**src/rtl/bpu_pht_upd_ctrl.sv**
```systemverilog
`default_nettype none
// ============================================================================
//  Module      : bpu_pht_upd_ctrl
//  Description : Port sequencer for the 2-bit pattern history table. Fetch
//                lookups and queued branch-resolution updates share the
//                single PHT read port. Updates perform a read-modify-write of
//                the saturating counter through a one-entry write stage (S1),
//                with forwarding for back-to-back updates to one index. A
//                starvation guard lets a waiting update steal a read slot
//                from lookups. A clear FSM sweeps the whole table to 2'b00.
//  Ports       :
//    clk, rst_n                  clock, asynchronous active-low reset
//    i_lkp_vld/i_lkp_idx         fetch lookup request
//    o_lkp_rdy/o_lkp_cnt         lookup serviced / counter read for it
//    i_upd_vld/i_upd_idx/
//    i_upd_taken/o_upd_rdy       update request handshake
//    i_clr_req/o_clr_busy        full-table clear request / sweep active
//    o_pht_ridx/i_pht_rd_entry   PHT read port (data combinational)
//    o_pht_wren/o_pht_widx/
//    o_pht_wr_entry              PHT write port
//  Revision    : 1.0 - initial release
// ============================================================================
module bpu_pht_upd_ctrl #(
    parameter int IDX_W      = 11,
    parameter int PHT_DEPTH  = 2048,
    parameter int FIFO_DEPTH = 4,
    parameter int STARVE_LIM = 8
) (
    input  logic             clk,
    input  logic             rst_n,
    input  logic             i_lkp_vld,
    input  logic [IDX_W-1:0] i_lkp_idx,
    output logic             o_lkp_rdy,
    output logic [1:0]       o_lkp_cnt,
    input  logic             i_upd_vld,
    output logic             o_upd_rdy,
    input  logic [IDX_W-1:0] i_upd_idx,
    input  logic             i_upd_taken,
    input  logic             i_clr_req,
    output logic             o_clr_busy,
    output logic [IDX_W-1:0] o_pht_ridx,
    input  logic [1:0]       i_pht_rd_entry,
    output logic             o_pht_wren,
    output logic [IDX_W-1:0] o_pht_widx,
    output logic [1:0]       o_pht_wr_entry
);

    localparam int C_PTR_W = $clog2(FIFO_DEPTH);
    localparam int C_STV_W = $clog2(STARVE_LIM + 1);

    localparam logic [C_PTR_W:0]   C_PTR_ONE  = (C_PTR_W + 1)'(1);
    localparam logic [C_STV_W-1:0] C_STV_MAX  = C_STV_W'(STARVE_LIM);
    localparam logic [C_STV_W-1:0] C_STV_ONE  = C_STV_W'(1);
    localparam logic [IDX_W-1:0]   C_IDX_ONE  = IDX_W'(1);
    localparam logic [IDX_W-1:0]   C_CLR_LAST = IDX_W'(PHT_DEPTH - 1);

    typedef enum logic [0:0] {
        ST_NORM  = 1'b0,
        ST_CLEAR = 1'b1
    } state_t;

    state_t r_state;
    state_t w_state_nxt;

    // Update queue storage; pointers carry one extra wrap bit for full/empty.
    logic [IDX_W-1:0]      r_fifo_idx [FIFO_DEPTH];
    logic [FIFO_DEPTH-1:0] r_fifo_tkn;
    logic [C_PTR_W:0]      r_wptr;
    logic [C_PTR_W:0]      r_rptr;

    logic [C_STV_W-1:0]    r_starve;
    logic                  r_s1_vld;
    logic [IDX_W-1:0]      r_s1_idx;
    logic [1:0]            r_s1_cnt;
    logic [IDX_W-1:0]      r_clr_idx;

    logic                  w_empty;
    logic                  w_full;
    logic [IDX_W-1:0]      w_head_idx;
    logic                  w_head_tkn;
    logic                  w_steal;
    logic                  w_gnt;
    logic                  w_push;
    logic                  w_flush;
    logic [1:0]            w_old;
    logic [1:0]            w_new;

    assign w_empty    = (r_wptr == r_rptr);
    assign w_full     = (r_wptr[C_PTR_W] != r_rptr[C_PTR_W]) &&
                        (r_wptr[C_PTR_W-1:0] == r_rptr[C_PTR_W-1:0]);
    assign w_head_idx = r_fifo_idx[r_rptr[C_PTR_W-1:0]];
    assign w_head_tkn = r_fifo_tkn[r_rptr[C_PTR_W-1:0]];
    assign w_steal    = (r_starve == C_STV_MAX) && !w_empty;
    assign w_push     = i_upd_vld && o_upd_rdy;

    assign o_lkp_cnt  = i_pht_rd_entry;
    assign o_pht_ridx = w_gnt ? w_head_idx : i_lkp_idx;

    // The counter still sitting in S1 has not reached the table yet, so an
    // update to the same index must build on it rather than on the stale read.
    always_comb begin
        w_old = (r_s1_vld && (r_s1_idx == w_head_idx)) ? r_s1_cnt : i_pht_rd_entry;
        if (w_head_tkn) begin
            w_new = (w_old == 2'b11) ? 2'b11 : (w_old + 2'b01);
        end else begin
            w_new = (w_old == 2'b00) ? 2'b00 : (w_old - 2'b01);
        end
    end

    // ------------------------------------------------------------------
    // FSM: state register
    // ------------------------------------------------------------------
    always_ff @(posedge clk or negedge rst_n) begin
        if (!rst_n) begin
            r_state <= ST_NORM;
        end else begin
            r_state <= w_state_nxt;
        end
    end

    // ------------------------------------------------------------------
    // FSM: next state, arbitration and port outputs
    // ------------------------------------------------------------------
    always_comb begin
        w_state_nxt    = r_state;
        w_gnt          = 1'b0;
        w_flush        = 1'b0;
        o_lkp_rdy      = 1'b1;
        o_upd_rdy      = 1'b0;
        o_clr_busy     = 1'b0;
        o_pht_wren     = r_s1_vld;
        o_pht_widx     = r_s1_idx;
        o_pht_wr_entry = r_s1_cnt;
        case (r_state)
            ST_NORM: begin
                w_gnt     = !w_empty && !i_clr_req && (!i_lkp_vld || w_steal);
                o_lkp_rdy = !(w_steal && !i_clr_req);
                o_upd_rdy = !w_full && !i_clr_req;
                if (i_clr_req) begin
                    // Queued updates are dropped; a pending S1 write still
                    // goes out this cycle through the default write port.
                    w_flush     = 1'b1;
                    w_state_nxt = ST_CLEAR;
                end
            end
            ST_CLEAR: begin
                o_clr_busy     = 1'b1;
                o_pht_wren     = 1'b1;
                o_pht_widx     = r_clr_idx;
                o_pht_wr_entry = 2'b00;
                if (r_clr_idx == C_CLR_LAST) begin
                    w_state_nxt = ST_NORM;
                end
            end
            default: begin
                w_state_nxt = ST_NORM;
            end
        endcase
    end

    // ------------------------------------------------------------------
    // Queue storage (no reset needed: guarded by the pointers)
    // ------------------------------------------------------------------
    always_ff @(posedge clk) begin
        if (w_push) begin
            r_fifo_idx[r_wptr[C_PTR_W-1:0]] <= i_upd_idx;
            r_fifo_tkn[r_wptr[C_PTR_W-1:0]] <= i_upd_taken;
        end
    end

    // ------------------------------------------------------------------
    // Pointers, starvation counter, S1 stage and clear sweep index
    // ------------------------------------------------------------------
    always_ff @(posedge clk or negedge rst_n) begin
        if (!rst_n) begin
            r_wptr    <= '0;
            r_rptr    <= '0;
            r_starve  <= '0;
            r_s1_vld  <= 1'b0;
            r_s1_idx  <= '0;
            r_s1_cnt  <= 2'b00;
            r_clr_idx <= '0;
        end else begin
            if (w_flush) begin
                r_wptr <= '0;
                r_rptr <= '0;
            end else begin
                if (w_push) begin
                    r_wptr <= r_wptr + C_PTR_ONE;
                end
                if (w_gnt) begin
                    r_rptr <= r_rptr + C_PTR_ONE;
                end
            end

            if ((r_state != ST_NORM) || w_flush || w_gnt || w_empty) begin
                r_starve <= '0;
            end else if (i_lkp_vld && (r_starve != C_STV_MAX)) begin
                r_starve <= r_starve + C_STV_ONE;
            end

            r_s1_vld <= w_gnt;
            if (w_gnt) begin
                r_s1_idx <= w_head_idx;
                r_s1_cnt <= w_new;
            end

            if (w_flush) begin
                r_clr_idx <= '0;
            end else if (r_state == ST_CLEAR) begin
                r_clr_idx <= r_clr_idx + C_IDX_ONE;
            end
        end
    end

endmodule
`default_nettype wire
```
**config.mk**
```make
export PLATFORM = ihp-sg13g2
export DESIGN_NAME = bpu_pht_upd_ctrl
export DESIGN_NICKNAME = d
export VERILOG_FILES = /design/src/rtl/bpu_pht_upd_ctrl.sv
export SDC_FILE = /design/constraint.sdc
export NUM_CORES = 1
export LEC_CHECK = 0
export BUFFER_PORTS_ARGS = -buffer_cell sg13g2_buf_4
export CORE_ASPECT_RATIO = 0.75
export CORE_MARGIN = 20
export CORE_UTILIZATION = 25
export DETAILED_ROUTE_END_ITERATION = 16
export GPL_ROUTABILITY_DRIVEN = 0
export SLEW_MARGIN = 40
export SYNTH_ARGS = -nofsm -noshare
export SYNTH_HDL_FRONTEND = slang
export SYNTH_SLANG_ARGS = --single-unit
export TNS_END_PERCENT = 10
```
**constraint.sdc**
```tcl
create_clock -name clk -period 3.1 [get_ports clk]
set_input_delay 0.155 -clock clk [delete_from_list [all_inputs] [get_ports clk]]
set_output_delay 0.155 -clock clk [all_outputs]
set_load 0.02 [all_outputs]
```
==> results of run 1 <==
-- layout make-up --
cell class,instances,share of cell area [%]
Clock inverter,12,0.669
Multi-Input combinational cell,252,34.4
Sequential cell,84,42.1
Tie cell,48,3.57
Clock buffer,17,7.67
Inverter,16,0.929
Timing Repair Buffer,85,10.7
-- power groups by stage --
stage                     clock, mW  sequential [mW]  combinational [mW]
after CTS                      1.15             1.66               0.403
after floorplan                   0             1.64               0.278
after global placement            0             1.66               0.396
after detailed placement          0             1.67               0.401
after global routing           1.19             1.67               0.436
final                          1.14             1.65               0.398
-- how the worst min path moves through the flow --
stage,from,endpoint,slack [ns]
after global routing,rst_n,r_s1_idx[0]$_DFFE_PN0P_,0.03
after detailed placement,r_clr_idx[10]$_DFFE_PN0P_,r_clr_idx[10]$_DFFE_PN0P_,0.31
after floorplan,rst_n,r_clr_idx[0]$_DFFE_PN0P_,0.25
final,rst_n,r_s1_idx[0]$_DFFE_PN0P_,0.05
after CTS,rst_n,r_s1_idx[4]$_DFFE_PN0P_,0.04
after global placement,r_starve[0]$_DFF_PN0_,r_starve[0]$_DFF_PN0_,0.29
-- sequential cells by signal (all words and copies together), names as in the netlist, 2 cells and up --
register,cells
r_s1_cnt,2
r_clr_idx,11
r_fifo_tkn,4
r_rptr,3
r_s1_idx,11
r_wptr,3
r_starve,4
r_fifo_idx,44
-- Yosys cell counts (2+ instances only) --
master	instances	share of area, %
dfrbpq_1	84	52
mux2_1	65	15
nand2_1	21	1.9
o21ai_1	20	2.3
a21o_1	17	2.7
nor2_1	17	1.6
xnor2_1	15	2.8
inv_1	14	0.96
nand3_1	14	1.6
nand2b_1	12	1.4
mux4_1	9	4.3
a21oi_1	8	0.92
and2_1	8	0.92
xor2_1	8	1.5
buf_1	7	0.64
buf_2	6	0.69
nor2_2	6	0.83
nor2b_1	6	0.69
a22oi_1	4	0.55
buf_8	4	1.2
or2_1	4	0.46
buf_4	3	0.55
nand4_1	3	0.41
a221oi_1	2	0.37
buf_16	2	1.1
inv_2	2	0.18
mux2_2	2	0.51
nor3_2	2	0.41
nor4_1	2	0.28
-- cells in the final DEF, fill, tap and decap left out, drive strengths merged, types with 3 or more instances in the layout --
cell type	Yosys	final
a21o	17	17
a21oi	9	9
a22oi	4	4
and2	8	8
buf	22	102
dfrbpq	84	84
inv	16	28
mux2	67	67
mux4	9	9
nand2	21	21
nand2b	12	12
nand3	14	14
nand4	3	3
nor2	23	23
nor2b	6	6
nor3	3	3
o21ai	20	20
or2	4	4
tiehi	1	48
xnor2	15	15
xor2	8	8
-- metal layers --
layer   share of wire (%)  wire length [um]  vias to the layer above
Metal1                  -                 -                     1604
Metal2                 50              7970                     1414
Metal3                 49              7870                       34
Metal4                1.0               161                        0
Metal5                  0                 0                        -
-- critical path: stages (launching register included) --
cell and delay (ns):
dfrbpq_1 0.26, xor2_1 0.17, nor2_1 0.06, a21oi_1 0.14, nand2_1 0.23, inv_2 0.09, buf_1 0.16, buf_1 0.20
nand3_1 0.13, o21ai_1 0.07, buf_4 0.13
-- kinds of logic (layout without fill, tap and decap cells) --
| kind of cell | Yosys count | in the layout | synth area share, % |
|---|---|---|---|
| other | 1 | 48 | 0.0918 |
| flip-flops | 84 | 84 | 52.1 |
| AND/OR/NAND/NOR | 101 | 101 | 11.4 |
| AO/OA/AOI/OAI | 52 | 52 | 7.05 |
| buffers and inverters | 38 | 130 | 5.37 |
| XOR/XNOR | 23 | 23 | 4.22 |
| multiplexers | 76 | 76 | 19.8 |
==> metrics.md, run 1 <==
| Metric | Value |
|---|---|
| Max_cap viols | `0` |
| Syn_area_per_cell | `21.1 um^2` |
| Final WS setup | `1.02 ns` |
| Die Wd | `245 um` |
| Detailed Route WL | `16.0 mm` |
| RSZ-0062 raised after global routing | `false` |
| Worst Path Arrival | `1.92 ns` |
| Vias per cell | `5.94` |
| Power share of the sequential group | `51.9%` |
| Start of the worst register-to-register path | `r_rptr[0]$_DFFE_PN0P_` |
| Clock insertion delay at the later pin of the skew report | `0.29 ns` |
| Clk sink count | `84` |
| DR DRC count | `0` |
| Synthesized area | `7900 um^2` |
| Critical Path RT | `2.94 ns` |
| Clock slew seen by the registers of the worst setup and hold paths | `0.03 ns` |
| Dpl cells | `485` |
| Cells on worst reg2reg path | `9` |
| Gr busiest metal | `Metal2` |
| Sw Pwr | `0.599 mW` |
| Clock Tree Buf Depth | `2` |
| Row count | `40` |
| Highest clock rate | `481 MHz` |
| Total track usage | `4.62%` |
| Grt ovf | `0` |
| Filler cells | `2007` |
| Wire per inst | `31.1 um` |
| Slew HR | `86.6%` |
| Final Hold Vio Count | `0` |
| Max VDD drop | `0.00467 V` |
| CP endpoint | `o_pht_ridx[6]` |
| Fin area | `9770 um^2` |
| Period utilization | `67.1%` |
| Total power draw | `3.19 mW` |
| Synth Register Bits | `84` |
| Clock skew | `0.00307 ns` |
| Status | `complete, but fails checks` |
| Clock network fraction of total power | `35.6%` |
| Final setup TNS | `0 ns` |
| # IOs | `60` |
| Power Density | `326 nW/um^2` |
| Sequential area share after synthesis | `52.1%` |
| Top_reg_cell synth | `dfrbpq_1` |
| Cells after synthesis | `375` |
| Ant. Diodes | `0` |
| Hold-fix buffers, CTS | `0` |
| Startpoint class of the critical path | `flip-flop` |
| Die height | `194 um` |
| Port buffer count | `59` |
| Combinational Power Share | `12.5%` |
| Internal power | `2.59 mW` |
| Area Overhead vs Synth | `23.6%` |
| Synth Warn # | `1` |
| Metal3 Usage GRT | `8.14%` |
| Minimum clock period | `2.08 ns` |
| DR vias | `3052` |
| Total die area | `47600 um^2` |
| Post-CTS setup buffers | `0` |
| DP Area | `8960 um^2` |
| Metal2 Track Usage GR | `10.6%` |
| Pins over their slew limit | `0` |
| CORE AREA | `31000 um^2` |
| Reg-to-reg endpoint | `r_s1_cnt[0]$_DFFE_PN0P_` |
| Crit Path Class | `reg2out` |
| Worst Max-Slew Pin Slew | `0.337 ns` |
| Antenna viol nets, final | `0` |
| DR iter-0 viols | `106` |
| Initial antenna violation count | `0` |
| Max-fanout violation count | `1` |
| First-pass GRT wire length | `24.0 mm` |
| Multi-input combinational cell area | `3360 um^2` |
| Violated checks | `max-fanout violations` |
| Post-DP HPWL | `12.8 mm` |
| Clk Tree Root Cell | `buf_8` |
| Setup crit end kind | `primary output` |
| Number of global-route vias before repair | `3331` |
| Critical path launch point | `r_rptr[0]$_DFFE_PN0P_` |
| Synth unique cells | `37` |
| Layout Cells excl Fill | `514` |
| Worst reg-to-reg setup slack | `1.23 ns` |
| HP Class | `in2async` |
| Register area | `4120 um^2` |
| H-Tree Depth | `4` |
| Post-CTS Resized | `0` |
| Leakage Power | `1390 nW` |
| Net count, final | `534` |
| Metal4 Resource Use GR | `0.0666%` |
| Initial Utilization | `25.5%` |
| Largest net degree at the start of global routing | `17` |
| 1st-pass router iterations | `4` |
| CTS tree | `built` |
| Worst-path fanout max | `8` |
| Final Util | `31.5%` |
| Hold_ws | `0.0536 ns` |
| Tapcells | `0` |
| Pre-CTS setup slack | `1.24 ns` |
| Sw Ratio | `18.8%` |
| Layout cell share with drive strength beyond 1 | `17.5%` |
| Cts bufs inserted | `17` |
| Final count of negative-setup-slack endpoints | `0` |
(Power assumes the default switching activity.)
==> run 2, diff against run 1 <==
- ABC_AREA: unset -> 1
- clock period: 3.1 -> 1.7 ns (I/O delays scaled with it)
==> run 2 against run 1 <==
  * The run still ends with max-fanout violations unresolved
  * Utilization up 0.44 points
  * Critical path depth unchanged
  * Area after synthesis up 5.1%
  * Routed wire length is 4.3% higher
  * Register-to-register slack lost 1.1 ns
  * Worst hold slack worse by 0.027 ns
  * Die area grew 4.2%
  * Largest cell class unchanged
  * Highest routed layer unchanged
==> metrics.md, run 2 <==
| Metric | Value |
|---|---|
| Status | `complete, but fails checks` |
| Violated checks | `max-fanout violations` |
| Minimum clock period | `1.57 ns` |
| Max_cap viols | `0` |
| 1st-pass router iterations | `4` |
| CTS tree | `built` |
| Vias per cell | `5.18` |
| Wire per inst | `22.9 um` |
| Die Wd | `251 um` |
| Cts bufs inserted | `17` |
| Most frequent cells in the layout | `nand2_1 (128), o21ai_1 (84), dfrbpq_1 (82)` |
| Worst-path cell with the longest stage delay | `dfrbpq_2` |
| Clock Tree Buf Depth | `2` |
| Clock slew seen by the registers of the worst setup and hold paths | `0.03 ns` |
| Worst reg-to-reg setup slack | `0.16 ns` |
| # IOs | `60` |
| Slew HR | `90.0%` |
| Power Density | `523 nW/um^2` |
| Initial Utilization | `25.5%` |
| Sequential area share after synthesis | `49.5%` |
| Final Hold Vio Count | `0` |
| DR DRC count | `0` |
| Hold EP | `r_fifo_idx[0][4]$_DFFE_PP_` |
| Start of the worst register-to-register path | `r_rptr[1]$_DFFE_PN0P_` |
| CORE AREA | `32600 um^2` |
| Largest net degree at the start of global routing | `17` |
| Leading area contributor after synthesis | `dfrbpq_1` |
| DR vias | `3778` |
| H-Tree Depth | `4` |
| Reg-to-reg endpoint | `r_fifo_idx[0][7]$_DFFE_PP_` |
| Final count of negative-setup-slack endpoints | `0` |
| Max VDD drop | `0.0133 V` |
| Total track usage | `4.64%` |
| First-pass GRT wire length | `26.0 mm` |
| Cell mode on critical path | `buf_2` |
| Critical Path RT | `1.62 ns` |
| Area Overhead vs Synth | `25.4%` |
| Detailed Route WL | `16.7 mm` |
| Cells on worst reg2reg path | `12` |
| DP Area | `9510 um^2` |
| Synthesized area | `8310 um^2` |
| Worst-path fanout max | `6` |
| Ant. Diodes | `0` |
| Initial antenna violation count | `0` |
| Clk sink count | `84` |
| Top-area cell type share of the netlist area | `49.5%` |
| Period utilization | `92.1%` |
| Synth Warn # | `1` |
| Crit-path cells | `buf_2 > xnor2_1 > nand3_1 > and2_2 > nand2_2 > inv_4 > buf_2 > buf_2 > o21ai_1 > buf_4` |
| DR iter-0 viols | `88` |
| Leakage Power | `1440 nW` |
| Layout Cells excl Fill | `729` |
| Max-fanout violation count | `1` |
| Port buffer count | `59` |
| Final WS setup | `0.134 ns` |
| Total power draw | `5.45 mW` |
| Fin area | `10400 um^2` |
| Syn_area_per_cell | `14.5 um^2` |
| Grt ovf | `0` |
| Antenna viol nets, final | `0` |
| Net count, final | `749` |
| Most common cell after layout, fill and taps aside | `nand2_1` |
| Top cells by count, synth | `nand2_1 (130), dfrbpq_1 (84), o21ai_1 (84)` |
| Hold Path Origin | `i_upd_idx[4]` |
| Clock insertion delay at the later pin of the skew report | `0.30 ns` |
| Tapcells | `0` |
| Synth Register Bits | `84` |
| Number of global-route vias before repair | `4046` |
| Startpoint class of the critical path | `flip-flop` |
| Cells after synthesis | `573` |
| Total die area | `49600 um^2` |
| Dpl cells | `697` |
| Row count | `41` |
| Crit Path Class | `reg2out` |
| Layout cell share with drive strength beyond 1 | `20.4%` |
| Hold path cells | `3` |
| Max FFs per register | `44` |
| Slowest stage delay, CP | `0.21 ns` |
| Highest clock rate | `638 MHz` |
| Hold_ws | `0.0271 ns` |
| Pre-CTS setup slack | `0.0718 ns` |
| Pins over their slew limit | `0` |
| Top_reg_cell synth | `dfrbpq_1` |
| Final setup TNS | `0 ns` |
| Final Util | `32.0%` |
| Synth unique cells | `26` |
| Largest cells by area after synthesis | `dfrbpq_1 (50%), nand2_1 (11%), o21ai_1 (9.2%)` |
| Setup crit end kind | `primary output` |
| Clk Tree Root Cell | `buf_8` |
| Die height | `198 um` |
| Worst Path Arrival | `1.48 ns` |
| Clock skew | `0.00906 ns` |
| Worst Max-Slew Pin Slew | `0.250 ns` |
| Post-DP HPWL | `13.6 mm` |
| HP Class | `in2reg` |
| Count leader, synth | `nand2_1` |
[run 2: changes by cell type after synthesis, moves of 20 or more]
cell	before	now
inv_1	14	62
mux2_1	65	0
nand2_1	21	130
nand2_2	0	20
nor2_1	17	39
o21ai_1	20	84
[run 2: metal layers]
layer   global-route usage [%]  vias to the layer above  routed length [um]
Metal5                       0                        -                   0
Metal4                       0                        0                 194
Metal3                    8.27                       30                7890
Metal2                    10.5                     1628                8620
Metal1                       -                     2120                   -
[run 2: layout make-up]
class / instances / area, um^2
fillers: 2167 / 22200
flip-flops and latches: 84 / 4120
multi-input cells: 395 / 3430
repair buffers: 108 / 1340
clock buffers: 17 / 749
inverters: 65 / 363
tie cells: 48 / 348
clock inverters: 12 / 65.3
[run 2: power breakdown]
| group | switching (mW) | total (mW) | internal [mW] |
|---|---|---|---|
| Sequential | 0.0521 | 2.84 | 2.79 |
| Clock | 0.663 | 2.09 | 1.43 |
| Combinational | 0.270 | 0.512 | 0.241 |
| Total | 0.985 | 5.45 | 4.46 |
[run 2: worst max path at each step]
stage / start / end
5_1_grt: r_rptr[1]$_DFFE_PN0P_ / o_pht_ridx[3]
4_1_cts: r_rptr[0]$_DFFE_PN0P_ / o_pht_ridx[1]
3_5_place_dp: r_rptr[0]$_DFFE_PN0P_ / r_s1_cnt[1]$_DFFE_PN0P_
2_1_floorplan: r_rptr[0]$_DFFE_PN0P_ / r_fifo_idx[0][10]$_DFFE_PP_
6_report: r_rptr[1]$_DFFE_PN0P_ / o_pht_ridx[3]
3_3_place_gp: r_rptr[0]$_DFFE_PN0P_ / r_fifo_idx[1][9]$_DFFE_PP_
[run 2: kinds of logic after synthesis]
group,synth area share [%]
AND/OR/NAND/NOR,29.0
AO/OA/AOI/OAI,11.3
buffers and inverters,9.26
flip-flops,49.5
XOR/XNOR,0.874
other,0.0874
[run 2: timing repair]
item	4_1_cts	5_1_grt
resized for setup	4	15
hold endpoints to repair	1	0
cloned	0	0
setup endpoints to repair	11	19
hold buffers	1	0
pin swaps	1	2
setup buffers	1	1
[run 2: worst max-delay path: cells and delay by family (launching register included)]
family / cells / cell delay [ns]
AND/OR/NAND/NOR: 3 / 0.29
AO/OA/AOI/OAI: 1 / 0.10
XOR/XNOR: 1 / 0.12
buffers and inverters: 5 / 0.47
flip-flops: 1 / 0.21
==> run 3, diff against run 2 <==
- CORE_MARGIN: 20 -> unset
==> run 3 against run 2 <==
  * The flow still finishes with violations (max-fanout violations)
  * Critical path depth rose by 1
  * Largest power group unchanged
  * Routed wire length up 0.26%
  * Total power decreased by 0.18%
  * Via count is 0.21% lower
  * Final cell count is 0.14% lower
  * Global-route usage grew 0.17 points
  * Final area shrank 0.37%
  * Sequential power is essentially flat
  * Critical endpoint is now o_pht_ridx[6]
  * First-iteration DRC count is 53% higher
==> metrics.md, run 3 (synthesis results as in run 2) <==
| Metric | Value |
|---|---|
| WL Metal3 | `7.91 mm` |
| DP Area | `9490 um^2` |
| Internal power | `4.46 mW` |
| Final count of negative-setup-slack endpoints | `0` |
| RSZ-0062 raised after global routing | `true` |
| Filler cells | `2188` |
| Fin area | `10400 um^2` |
| H-Tree Depth | `4` |
| Clock slew seen by the registers of the worst setup and hold paths | `0.03 ns` |
| Clk Tree Root Cell | `buf_8` |
| Worst Path Arrival | `1.51 ns` |
| Post-DP HPWL | `13.6 mm` |
| Clk sink count | `84` |
| Max VDD drop | `0.00632 V` |
| Tapcells | `0` |
| Initial Utilization | `25.5%` |
| Final WS setup | `0.105 ns` |
| First-pass GRT wire length | `25.9 mm` |
| Startpoint class of the critical path | `flip-flop` |
| Max-fanout violation count | `1` |
| Hold_ws | `0.0232 ns` |
| Final Hold Vio Count | `0` |
| Highest clock rate | `627 MHz` |
| Minimum clock period | `1.60 ns` |
| Worst Max-Slew Pin Slew | `0.330 ns` |
| Critical path launch point | `r_rptr[1]$_DFFE_PN0P_` |
| Power Density | `524 nW/um^2` |
| Final Util | `31.9%` |
| # IOs | `60` |
| DR vias | `3770` |
| Setup crit end kind | `primary output` |
| Die height | `193 um` |
| Layout cell share with drive strength beyond 1 | `19.6%` |
| Wire per inst | `23.0 um` |
| Sw Pwr | `0.977 mW` |
| CORE AREA | `32600 um^2` |
| Grt ovf | `0` |
| Port buffer count | `59` |
| Status | `complete, but fails checks` |
| Violated checks | `max-fanout violations` |
| Clock network fraction of total power | `38.3%` |
| Row count | `41` |
| Vias per cell | `5.18` |
| Clock insertion delay at the later pin of the skew report | `0.30 ns` |
| Reg-to-reg endpoint | `r_s1_cnt[1]$_DFFE_PN0P_` |
| CTS tree | `built` |
| WL Metal4 | `98 um` |
| Period utilization | `93.9%` |
| Most common cell after layout, fill and taps aside | `nand2_1` |
| Power share of the sequential group | `52.4%` |
| Cts bufs inserted | `17` |
| Critical Path RT | `1.62 ns` |
| Max FFs per register | `44` |
| Number of global-route vias before repair | `4028` |
| Area Overhead vs Synth | `24.9%` |
| Total die area | `47400 um^2` |
| Start of the worst register-to-register path | `r_rptr[0]$_DFFE_PN0P_` |
| Slew HR | `86.8%` |
| Cells on worst reg2reg path | `17` |
| Net count, final | `748` |
| Pre-CTS setup slack | `0.0886 ns` |
| Worst-path fanout max | `8` |
| Crit Path Class | `reg2out` |
| DR DRC count | `0` |
| Hold path cells | `3` |
| Max_cap viols | `0` |
| CP endpoint | `o_pht_ridx[6]` |
| Clock skew | `0.00438 ns` |
| Ant. Diodes | `0` |
| Worst reg-to-reg setup slack | `0.14 ns` |
| Sw Ratio | `18.0%` |
| Clock Tree Buf Depth | `2` |
| Total track usage | `4.82%` |
| WL Metal2 | `8.74 mm` |
| DR iter-0 viols | `135` |
| Largest net degree at the start of global routing | `17` |
| 1st-pass router iterations | `4` |
| Initial antenna violation count | `0` |
| Leakage Power | `1440 nW` |
| HP Class | `in2reg` |
| Detailed Route WL | `16.7 mm` |
| Die Wd | `246 um` |
| Pins over their slew limit | `0` |
| Antenna viol nets, final | `0` |
| Most frequent cells in the layout | `nand2_1 (128), o21ai_1 (84), dfrbpq_1 (82)` |
| DR top layer | `Metal4` |
| Combinational Power Share | `9.4%` |
-- run 3: metrics by stage --
stage	setup TNS [ns]	std cells	power (mW)
after floorplan	0	620	3.13
after global placement	0	697	3.37
after detailed placement	0	697	3.38
after CTS	0	728	5.48
after global routing	-0.0150	728	5.61
final	0	728	5.44
-- run 3: per-layer routing --
layer / up-vias / GRT usage [%]
Metal3: 22 / 8.45
Metal2: 1632 / 11.1
Metal4: 0 / 0.00947
Metal1: 2116 / -
Metal5: - / 0
-- run 3: repair_timing --
item	in CTS	in global routing
endpoints found under the hold margin	2	0
setup endpoints to repair	11	12
pin swaps	1	0
setup buffers	1	0
hold buffers	1	0
gates resized for setup	8	5
-- run 3: worst min-delay path by stage --
stage	start	slack (ns)	to
6_report	i_upd_idx[0]	0.02	r_fifo_idx[0][0]$_DFFE_PP_
5_1_grt	i_upd_idx[0]	0.02	r_fifo_idx[0][0]$_DFFE_PP_
4_1_cts	i_upd_idx[0]	0.004	r_fifo_idx[1][0]$_DFFE_PP_
3_5_place_dp	r_starve[0]$_DFF_PN0_	0.26	r_starve[0]$_DFF_PN0_
3_3_place_gp	r_starve[0]$_DFF_PN0_	0.26	r_starve[0]$_DFF_PN0_
2_1_floorplan	rst_n	0.18	r_clr_idx[0]$_DFFE_PN0P_
-- run 3: power groups by stage --
stage / combinational [mW] / clock [mW] / sequential [mW]
4_1_cts: 0.516 / 2.12 / 2.85
5_1_grt: 0.560 / 2.19 / 2.85
3_5_place_dp: 0.509 / 0 / 2.87
3_3_place_gp: 0.506 / 0 / 2.86
6_report: 0.509 / 2.08 / 2.85
2_1_floorplan: 0.278 / 0 / 2.85
-- run 3: layout make-up --
class	count	area (um^2)	share of cell area (%)
clock inverter	12	65.3	0.629
multi-input combinational	395	3430	33.0
tie	48	348	3.36
timing repair buffer	107	1300	12.6
inverter	65	363	3.50
sequential	84	4120	39.7
clock buffer	17	749	7.22
-- run 3: worst max-delay path, cell delays in order, from the launching register on --
cell and delay (ns):
dfrbpq_2 0.21, buf_2 0.10, xnor2_1 0.11, nand3_1 0.05, and2_2 0.13, nand2_2 0.10
inv_4 0.07, buf_8 0.09, buf_2 0.12, nand2_2 0.07, o21ai_1 0.05, buf_4 0.12
